<file path="src/rtl/counter_60.sv">
// ---------------------------------------------------------------------------
// counter_60 -- two-digit packed-BCD modulo-60 counter (00..59).
//
// Used for the seconds and minutes stages of a digital clock. The count
// advances once per enabled rising clock edge and wraps from 59 to 00. The
// carry output is combinational so a following stage can use it directly as
// its enable and step on the same clock edge as the wrap.
//
// Ports:
//   clk        in   1  rising-edge clock
//   cr         in   1  asynchronous active-high clear, forces data to 8'h00
//   en         in   1  count enable, sampled on the rising clk edge
//   up_siganl  out  1  carry to next stage: en & (data == 8'h59) & ~cr
//   data       out  8  count, packed BCD: [7:4] tens (0..5), [3:0] units (0..9)
// ---------------------------------------------------------------------------
module counter_60 (
    input  logic       clk,
    input  logic       cr,
    input  logic       en,
    output logic       up_siganl,
    output logic [7:0] data
);

    localparam logic [3:0] UnitsMax = 4'd9;
    localparam logic [3:0] TensMax  = 4'd5;
    localparam logic [7:0] CountMax = 8'h59;
    localparam logic [7:0] CountMin = 8'h00;

    logic [7:0] data_q;
    logic [7:0] data_d;

    logic [3:0] units;
    logic [3:0] tens;
    logic       units_legal;
    logic       tens_legal;
    logic       state_legal;
    logic       units_wrap;
    logic       at_max;

    assign units = data_q[3:0];
    assign tens  = data_q[7:4];

    // Any non-BCD units digit or a tens digit above 5 is outside the
    // counting sequence and is recovered to 00 on the next enabled edge.
    assign units_legal = (units <= UnitsMax);
    assign tens_legal  = (tens <= TensMax);
    assign state_legal = units_legal & tens_legal;

    assign units_wrap = (units == UnitsMax);
    assign at_max     = (data_q == CountMax);

    always_comb begin
        data_d = data_q;
        if (en) begin
            if (!state_legal) begin
                data_d = CountMin;
            end else if (units_wrap) begin
                data_d[3:0] = 4'd0;
                data_d[7:4] = (tens == TensMax) ? 4'd0 : tens + 4'd1;
            end else begin
                data_d[3:0] = units + 4'd1;
            end
        end
    end

    always_ff @(posedge clk or posedge cr) begin
        if (cr) begin
            data_q <= CountMin;
        end else begin
            data_q <= data_d;
        end
    end

    // Carry is deliberately unregistered: the next stage samples it as its
    // enable on the same edge that performs the 59 -> 00 wrap here.
    assign up_siganl = en & at_max & ~cr;
    assign data      = data_q;

endmodule

</file>
<file path="config.mk">
export PLATFORM = asap7
export DESIGN_NAME = counter_60
export DESIGN_NICKNAME = d
export VERILOG_FILES = /design/src/rtl/counter_60.sv
export SDC_FILE = /design/constraint.sdc
export NUM_CORES = 1
export LEC_CHECK = 0
export BUFFER_PORTS_ARGS = -buffer_cell BUFx2_ASAP7_75t_R
export CAP_MARGIN = 20
export CORE_UTILIZATION = 42
export CORNER = TC
export CTS_CLUSTER_DIAMETER = 15
export CTS_CLUSTER_SIZE = 24
export DETAILED_ROUTE_END_ITERATION = 16
export PLACE_DENSITY_LB_ADDON = 0.25
export SLEW_MARGIN = 20
export SYNTH_ARGS = -nofsm -noshare
export SYNTH_HDL_FRONTEND = slang
export SYNTH_SLANG_ARGS = --single-unit
export TNS_END_PERCENT = 30
</file>
<file path="constraint.sdc">
# times in ps, capacitances in fF
create_clock -name clk -period 215 [get_ports clk]
set_clock_uncertainty 10 [all_clocks]
set_input_delay 43 -clock clk [delete_from_list [all_inputs] [get_ports clk]]
set_output_delay 43 -clock clk [all_outputs]
set_load 1 [all_outputs]
</file>
=== Yosys cells after proc, flatten, opt, wreduce, memory -nomap -nowiden ===
Index checks and enable logic that the tools add are counted.

* Multipliers: 0
* Divide/modulo/power cells: 0
* Equal/unequal tests: 4
* Bitwise operators: 4
* Reductions and logical operators: 1
* Multiplexer cells: 4
* Order comparisons: 2
* Shifts and indexed selects: 0
* $add $sub $neg: 2

{| class="wikitable"
|+ Operator list
! cell !! count
|-
| 4-bit 2-to-1 mux || 3
|-
| 4-bit by 1-bit adder with 4-bit output, second input constant || 2
|-
| 8-bit by 7-bit == test with 1-bit output, second input constant || 1
|-
| 8-bit 2-to-1 mux || 1
|-
| 4-bit by 3-bit == test with 1-bit output, second input constant || 1
|-
| 4-bit == test, second input constant || 1
|-
| 4-bit by 3-bit <= comparator with 1-bit output, second input constant || 1
|-
| 4-bit <= comparator, second input constant || 1
|-
| 1-bit bitwise AND || 3
|-
| 2-bit by 1-bit inequality test with 1-bit output, second input constant || 1
|-
| 2-bit AND reduction || 1
|-
| 1-bit inverter || 1
|}

* Memories kept: 0
* Latch bits: 0
* RAM bits: 0
* Output and inout bits: 9
* Input port bits: 3
* Bits in read-only memories: 0
* Bits in registers: 8

=== Longest topological paths before layout ===
Gate-level depths: netlist of run 1.

* Depth in word-level cells: 4
* Depth in mapped cells: 5
* Gate-level depth less buffers: 4

=== Least setup slack after synthesis of run 1 ===
Ideal clock, no wire load.

* Path type: register to output
* Start: register data_q[2], in the netlist data[2]
* End: output port up_siganl
* Arrival time: 184.8 ps
* Required time: 162.0 ps
* Buffers on the path: 0
* Stages on the path, launching flop included: 4
* Setup slack: -22.8 ps
* Cells stage by stage: DFFASRHQNx1 > AND2x4 > AND4x2 > AND4x2

* Word-level cells in the longest chain between the ends: 3

{| class="wikitable"
|+ RTL lines
! element !! RTL line !! source
|-
| start, declared || 29 || <nowiki>logic [7:0] data_q;</nowiki>
|-
| start signal, assigned || 68 || <nowiki>data_q <= CountMin;</nowiki>
|-
| start signal, assigned || 70 || <nowiki>data_q <= data_d;</nowiki>
|-
| 8-bit by 7-bit == test with 1-bit output || 50 || <nowiki>assign at_max = (data_q == CountMax);</nowiki>
|-
| 1-bit bitwise AND (2 in a row) || 76 || <nowiki>assign up_siganl = en & at_max & ~cr;</nowiki>
|-
| end, declared || 20 || <nowiki>output logic up_siganl,</nowiki>
|}

No other way between the ends.

=== Worst setup path after layout of run 1 ===
* Start: register data_q[1], in the netlist data[1]
* End: output port up_siganl

The elaborated chain is that of the path after synthesis.

==> flow_summary.ini, run 1 <==
[run_status]
status = complete, but fails checks
violations = negative setup slack

[routing]
wirelength_um = 127
dr_total_vias = 555
ant_nets = 0
dr.pass1.iters = 2
wl_per_cell_um = 1.10
drtIter0Drc = 3
vias_per_cell = 4.83
route.detailed.drc = 0

[sta]
rsz0062_at_grt = true
worst_slew_pin_slew_ps = 33.1
fin_tns_setup_ps = -79.8
slew_headroom_pct = 89.6
fmax_ghz = 3.83
hold_viol_final = 0
fin_crit_ps = 261
drv_slew = 0
period_share_pct = 121
setup_viol = 5
fin_ws_ps = -46.0

[critical_path]
path_common_cell = AND4x2
r2r_cells = 6
cp_cell_sequence = AND2x4, AND4x2, AND4x2, BUFx3
required_ps = 162
cp.arrival_ps = 208
path_depth = 4
cp_max_fo = 2
worstSetupPathType = flip-flop to primary output
crit_path_start_kind = flip-flop
cpPeakStageDelay_ps = 62
cpLargestDelayFamily = simple AND/OR/NAND/NOR gates
critPathSlowestCell = DFFASRHQNx1
cp_num_buf_inv = 1
end_kind = primary output

[synth]
synth_cells = 52
avgSynthCellArea_um2 = 0.131
yosysSeqAreaShare_pct = 39.0
ys_warn_count = 1
yosysUniqueCellTypes = 25
synth_area_um2 = 6.81
ys_ff_latch = 7

[final_layout]
layout.nets = 91
regArea_um2 = 2.65
drive_gt1_share_pct = 59.8
antennaDiodeCount = 0
largest_register_ffs = 7
multi_input_area_um2 = 3.41
final_common_cell = BUFx3
syn_to_final_growth_pct = 55.5
num-fill-cells = 97
mostFrequentLayoutCells = BUFx3, BUFx2, DFFASRHQNx1, TIEHIx1
stdcell_count = 115

[placement]
dp_hpwl_um = 102
pre_cts_ws_ps = -6.06
dp.cells = 108
gp_congestion = 0.465
placement.io_buffers = 10

[floorplanning]
pin_count = 12
core_region_area_um2 = 15.1
fp-row-count = 14
die_area_um2 = 36.3
die_h_um = 6.03
die_w_um = 6.03
start_util_pct = 45.1

[power_and_ir_drop]
powerDensity_nw_per_um2 = 26500
p_sw_share_pct = 34.8
power_frac_comb_pct = 65.4
power.share.sequential_pct = 22.8
p_switching_w = 0.0000975
internal-power_w = 0.000183
clockPowerShare_pct = 11.7
power_leakage_nw = 9.38
finalPower_w = 0.000280
peakVddDrop_v = 0.00645

[clock_tree]
cts_tree = built
cts_buffers = 3
clock_sinks = 7
root_buffer = BUFx2
h-tree-depth = 1
cts_buffer_depth = 2
cts_hold_buf = 0
path_clk_slew_ps = 16
insertion_delay_ps = 37

[global_route]
grt_overflow = 0
grt_pass1_vias = 533
grt_first_pass_wirelength_um = 220
grt_max_degree = 8
grt_util_all_layers_pct = 4.83

[job]
maxCapViolations = 0

[worst_hold_path]
min-delay-path-class = primary input to async pin
==> repair_timing <==
action / CTS / global route
setup endpoints to repair: 7 / 8
gates resized for setup: 7 / 7
hold endpoints to repair: 0 / 0
setup buffers: 2 / 2
pin swaps: 3 / 3
==> per-stage QoR <==
| stage | hold WS [ps] | util [%] | instance area, µm² |
|---|---|---|---|
| finish | 14.9 | 70.1 | 10.6 |
| global route | 16.7 | 70.1 | 10.6 |
| CTS | 15.6 | 68.3 | 10.3 |
| detailed placement | 56.7 | 63.7 | 9.62 |
| global placement | 56.1 | 63.7 | 9.62 |
| floorplan | 27.9 | - | 7.07 |
==> power groups by stage <==
stage,combinational [W],sequential (W),clock [W]
3_5_place_dp,0.000155,0.0000648,0
5_1_grt,0.000191,0.0000650,0.0000347
6_report,0.000183,0.0000640,0.0000328
3_3_place_gp,0.000155,0.0000647,0
2_1_floorplan,0.0000858,0.0000749,0
4_1_cts,0.000177,0.0000641,0.0000328
==> area by class of cell <==
type	instances	share of cell area [%]
clock buffers	4	2.75
inverters	9	4.68
multi-input cells	32	32.2
flip-flops and latches	7	25.1
well taps	28	7.71
tie cells	8	3.31
repair buffers	27	24.2
==> Yosys cell counts (all sizes together) <==
| cell | number | area [µm²] |
|---|---|---|
| AO21 | 5 | 0.467 |
| INV | 9 | 0.452 |
| DFFASRHQN | 7 | 2.65 |
| AND4 | 6 | 0.642 |
| OAI21 | 2 | 0.233 |
| AND2 | 4 | 0.467 |
| OA211 | 1 | 0.117 |
| XNOR2 | 2 | 0.335 |
| TIEHI | 1 | 0.0437 |
| NAND2 | 3 | 0.262 |
| AND3 | 1 | 0.0875 |
| OR3 | 1 | 0.0875 |
| BUF | 2 | 0.219 |
| TIELO | 1 | 0.0437 |
| NOR2 | 2 | 0.175 |
| OR2 | 2 | 0.204 |
| OR5 | 1 | 0.117 |
| OA21 | 2 | 0.204 |
==> worst min-delay path: stages <==
cell and delay (ps):
BUFx2 15, INVx1 9, BUFx3 24
==> path summary, 6_finish.rpt <==
kind | from | endpoint | slack, ps
worst max-delay path | data[1]$_DFFE_PP0P_ | up_siganl | -46
worst min-delay path | cr | data[5]$_DFFE_PP0P_ | 15
worst max register to register | data[1]$_DFFE_PP0P_ | data[6]$_DFFE_PP0P_ | -9
worst min register to register | data[6]$_DFFE_PP0P_ | data[6]$_DFFE_PP0P_ | 76
max in group asynchronous | cr | data[0]$_DFFE_PP0P_ | 162
min in group clk | en | data[5]$_DFFE_PP0P_ | 50
==> per-layer routing <==
layer / up-vias / track usage (%) / routed length, µm / share of wire, %
M7: - / 0 / 0 / 0
M6: 0 / 0 / 0 / 0
M5: 0 / 2.21 / 6 / 4.7
M4: 8 / 1.55 / 9 / 7.1
M3: 28 / 9.69 / 62 / 49
M2: 289 / 10.1 / 49 / 39
M1: 230 / - / - / -
==> kinds of logic after synthesis <==
group,share of synthesized area (%)
AND/OR/NAND/NOR,30.0
buffers and inverters,9.85
flip-flops,39.0
XOR/XNOR,4.93
AO/OA/AOI/OAI,15.0
other,1.28
Note: power is estimated with default switching activity, not from simulation.
==> inputs of run 2 (changes only) <==
Settings changed: CORE_MARGIN set to 0.75.
==> flow_summary.ini, run 2 (synthesis results as in run 1) <==
[floorplanning]
die_w_um = 5.53
die_area_um2 = 30.5
die_h_um = 5.53
core_region_area_um2 = 15.1
pin_count = 12
fp-row-count = 14
start_util_pct = 45.1

[critical_path]
required_ps = 162
critPathSlowestCell = DFFASRHQNx1
end_kind = primary output
cpPeakStageDelay_ps = 61
crit_path_start_kind = flip-flop
path_common_cell = AND4x2
worstSetupPathType = flip-flop to primary output
cp_max_fo = 2
timing.rr.start = data[0]$_DFFE_PP0P_
cp.arrival_ps = 206
cp_cell_sequence = AND2x4, AND4x2, AND4x2, BUFx3
crit_path_start = data[2]$_DFFE_PP0P_

[routing]
wirelength_um = 120
ant_nets = 0
dr_wl_m3_um = 52
wl_m2_um = 48
dr.pass1.iters = 2
dr_wl_m4_um = 9
routed.top_layer = M5
dr_total_vias = 571
wl_per_cell_um = 1.08
drtIter0Drc = 1
vias_per_cell = 5.14
route.detailed.drc = 0

[clock_tree]
cts_hold_buf = 0
cts_buffers = 3
cts_tree = built
clock_sinks = 7
h-tree-depth = 1
cts_buffer_depth = 2
path_clk_slew_ps = 16
post-cts-setup-buffers = 0
root_buffer = BUFx2
insertion_delay_ps = 37

[global_route]
grt_max_degree = 8
grt_util_all_layers_pct = 5.37
grt_overflow = 0
grt_pass1_vias = 513
grt_first_pass_wirelength_um = 193

[sta]
setup_viol = 4
slew_headroom_pct = 89.8
fin_tns_setup_ps = -49.8
worst_slew_pin_slew_ps = 32.6
fin_ws_ps = -44.3
period_share_pct = 121
fin_crit_ps = 259
drv_slew = 0
fmax_ghz = 3.86
rsz0062_at_grt = true
hold_viol_final = 0

[power_and_ir_drop]
peakVddDrop_v = 0.00630
power_leakage_nw = 8.71
powerDensity_nw_per_um2 = 26000
finalPower_w = 0.000263

[worst_hold_path]
min-delay-path-class = primary input to async pin

[final_layout]
antennaDiodeCount = 0
drive_gt1_share_pct = 57.8
syn_to_final_growth_pct = 49.0
final_common_cell = BUFx3
mostFrequentLayoutCells = BUFx3, BUFx2, DFFASRHQNx1, TIEHIx1
layout.nets = 87
largest_register_ffs = 7

[run_status]
status = complete, but fails checks
violations = negative setup slack

[job]
maxCapViolations = 0

[placement]
gp_congestion = 0.500
placement.io_buffers = 10
dp_hpwl_um = 102
## run 2: changes by cell type in the layout (fill, tap and decap cells not counted), sizes merged
| cell | delta |
|---|---|
| BUF | -4 |
## run 2: area by class of cell
class	instances	area (µm²)
Clock buffer	4	0.292
Fill cell	89	4.96
Inverter	9	0.510
Timing Repair Buffer	23	2.11
Tap cell	28	0.816
Sequential cell	7	2.65
Multi-Input combinational cell	32	3.41
Tie cell	8	0.350
## run 2: routing by layer
metal | vias up | global-route usage, %
M2 | 305 | 12.4
M6 | 0 | 0
M1 | 222 | -
M5 | 0 | 4.49
M4 | 11 | 1.19
M7 | - | 0
M3 | 33 | 8.77
## run 2: what timing repair did
| item | 4_1_cts | 5_1_grt |
|---|---|---|
| setup endpoints to repair | 5 | 9 |
| resized for setup | 5 | 8 |
| pin swaps | 3 | 1 |
## run 2: path summary, 6_finish.rpt
kind                                       end  slack (ps)  depth (start not counted)
setup / recovery                     up_siganl         -44                          4
hold / removal             data[6]$_DFFE_PP0P_          14                          3
setup reg to reg           data[4]$_DFFE_PP0P_        -0.4                          4
hold reg to reg            data[6]$_DFFE_PP0P_          76                          2
max in group asynchronous  data[3]$_DFFE_PP0P_         162                          3
min in group clk           data[0]$_DFFE_PP0P_          49                          3
## run 2: power breakdown
part,internal [W],leakage [nW],switching (W)
clock network,0.0000187,0.273,0.0000139
registers,0.0000539,1.13,0.00000986
logic,0.0000973,7.31,0.0000697
total,0.000170,8.71,0.0000935
## run 2: per-stage QoR
step	hold WS (ps)	std cells	setup slack (ps)	area, µm²	util, %
after CTS	14.3	111	-45.0	9.99	66.1
after global routing	13.8	111	-50.4	10.1	67.2
after detailed placement	55.9	107	-5.11	9.54	63.1
final	13.9	111	-44.3	10.1	67.2
after floorplan	27.9	58	-17.8	7.07	-
after global placement	56.1	107	-4.39	9.54	63.1
## run 2: critical path: cells and delay by family, from the launching register on
family                 cells  cell delay, ps
buffers and inverters      1              18
DFF                        1              61
and+or+nand+nor            3              91
==> inputs of run 3 (changes only) <==
Settings changed: SKIP_LAST_GASP set to 1, SLEW_MARGIN 20 to 25.
Clock period 215 ps to 220 ps, I/O delays scaled along.
==> flow_summary.ini, run 3 (synthesis results as in run 1) <==
[final_layout]
syn_to_final_growth_pct = 49.2
drive_gt1_share_pct = 55.8
layout.nets = 90
antennaDiodeCount = 0
largest_register_ffs = 7
final_common_cell = BUFx3
final_util_pct = 67.3
mostFrequentLayoutCells = BUFx3, BUFx2, DFFASRHQNx1, TIEHIx1, INVx1

[sta]
rsz0062_at_grt = true
slew_headroom_pct = 86.9
period_share_pct = 123
worst_slew_pin_slew_ps = 42.0
hold_ws_ps = 15.4
hold_viol_final = 0
fin_ws_ps = -50.9
setup_viol = 5
fmax_ghz = 3.69
fin_crit_ps = 271
drv_slew = 0

[job]
maxCapViolations = 0

[floorplanning]
start_util_pct = 45.1
die_h_um = 5.53
core_region_area_um2 = 15.1
pin_count = 12
die_area_um2 = 30.5
fp-row-count = 14
die_w_um = 5.53

[critical_path]
cp_max_fo = 4
end_kind = primary output
endpoint = up_siganl
required_ps = 166
r2r_cells = 6
r2r_setup_slack_ps = -15
worstSetupPathType = flip-flop to primary output
worstReg2RegEnd = data[6]$_DFFE_PP0P_
cp.arrival_ps = 217
crit_path_start = data[1]$_DFFE_PP0P_
timing.rr.start = data[1]$_DFFE_PP0P_
crit_path_start_kind = flip-flop

[power_and_ir_drop]
p_sw_share_pct = 36.5
power_frac_comb_pct = 60.4
clockPowerShare_pct = 13.3
finalPower_w = 0.000244
powerDensity_nw_per_um2 = 24000
power.share.sequential_pct = 26.3
power_leakage_nw = 8.76
p_switching_w = 0.0000889
internal-power_w = 0.000155
peakVddDrop_v = 0.00566

[placement]
dp_hpwl_um = 99.8
placement.io_buffers = 10
gp_congestion = 0.481
pre_cts_ws_ps = -15.6

[routing]
vias_per_cell = 5.13
ant_nets = 0
route.detailed.drc = 0
dr_total_vias = 585
dr.pass1.iters = 2
wirelength_um = 131
drtIter0Drc = 5
wl_per_cell_um = 1.15

[clock_tree]
clock_sinks = 7
path_clk_slew_ps = 15
insertion_delay_ps = 37
h-tree-depth = 1
cts_buffer_depth = 2
cts_buffers = 3
root_buffer = BUFx2
cts_tree = built

[worst_hold_path]
min-delay-path-class = primary input to async pin

[run_status]
violations = negative setup slack
status = complete, but fails checks

[global_route]
grt_first_pass_wirelength_um = 228
grt_overflow = 0
grt_max_degree = 8
grt_util_all_layers_pct = 6.44
grt_pass1_vias = 556
-- run 3: layer usage --
layer	track usage, %	vias up	wire length, µm
M3	11.2	38	63
M6	0	0	0
M1	-	229	-
M5	3.87	0	7
M2	15.0	308	47
M7	0	-	0
M4	1.93	10	13
-- run 3: final cells by class --
class | instances | area (µm²)
Tap cell | 28 | 0.816
Fill cell | 89 | 4.94
Inverter | 9 | 0.452
Clock buffer | 4 | 0.292
Tie cell | 8 | 0.350
Sequential cell | 7 | 2.65
Timing Repair Buffer | 26 | 2.20
Multi-Input combinational cell | 32 | 3.40
-- run 3: timing repair --
item | 4_1_cts | 5_1_grt
resized for setup | 1 | 1
pin swaps | 2 | 1
setup buffers | 0 | 4
cloned | 0 | 0
endpoints found under the setup margin | 6 | 9
hold buffers | 0 | 0
-- run 3: metrics by stage --
step           std cells  setup TNS, ps  area (µm²)
4_1_cts              110          -70.5        9.75
3_3_place_gp         106          -21.8        9.45
3_5_place_dp         106          -28.2        9.45
6_report             114          -94.7        10.2
5_1_grt              114           -148        10.2
2_1_floorplan         58          -13.8        7.07
-- run 3: worst min path at each step --
stage                     from                   to  cells past startpoint
after floorplan             cr  data[0]$_DFFE_PP0P_                      1
after global placement      cr  data[6]$_DFFE_PP0P_                      3
after detailed placement    cr  data[6]$_DFFE_PP0P_                      3
after CTS                   cr  data[6]$_DFFE_PP0P_                      3
after global routing        cr  data[6]$_DFFE_PP0P_                      3
final                       cr  data[6]$_DFFE_PP0P_                      3
-- run 3: power groups by stage --
| stage | clock (W) | combinational (W) | sequential [W] |
|---|---|---|---|
| 3_3_place_gp | 0 | 0.000140 | 0.0000653 |
| 3_5_place_dp | 0 | 0.000141 | 0.0000657 |
| 4_1_cts | 0.0000330 | 0.000142 | 0.0000649 |
| 6_report | 0.0000325 | 0.000147 | 0.0000641 |
| 2_1_floorplan | 0 | 0.0000839 | 0.0000732 |
| 5_1_grt | 0.0000349 | 0.000155 | 0.0000655 |
-- run 3: critical path, stage by stage, from the launching register on --
cell,delay (ps)
DFFASRHQNx1,70
AND2x4,24
AND4x2,33
AND4x2,35
BUFx3,18
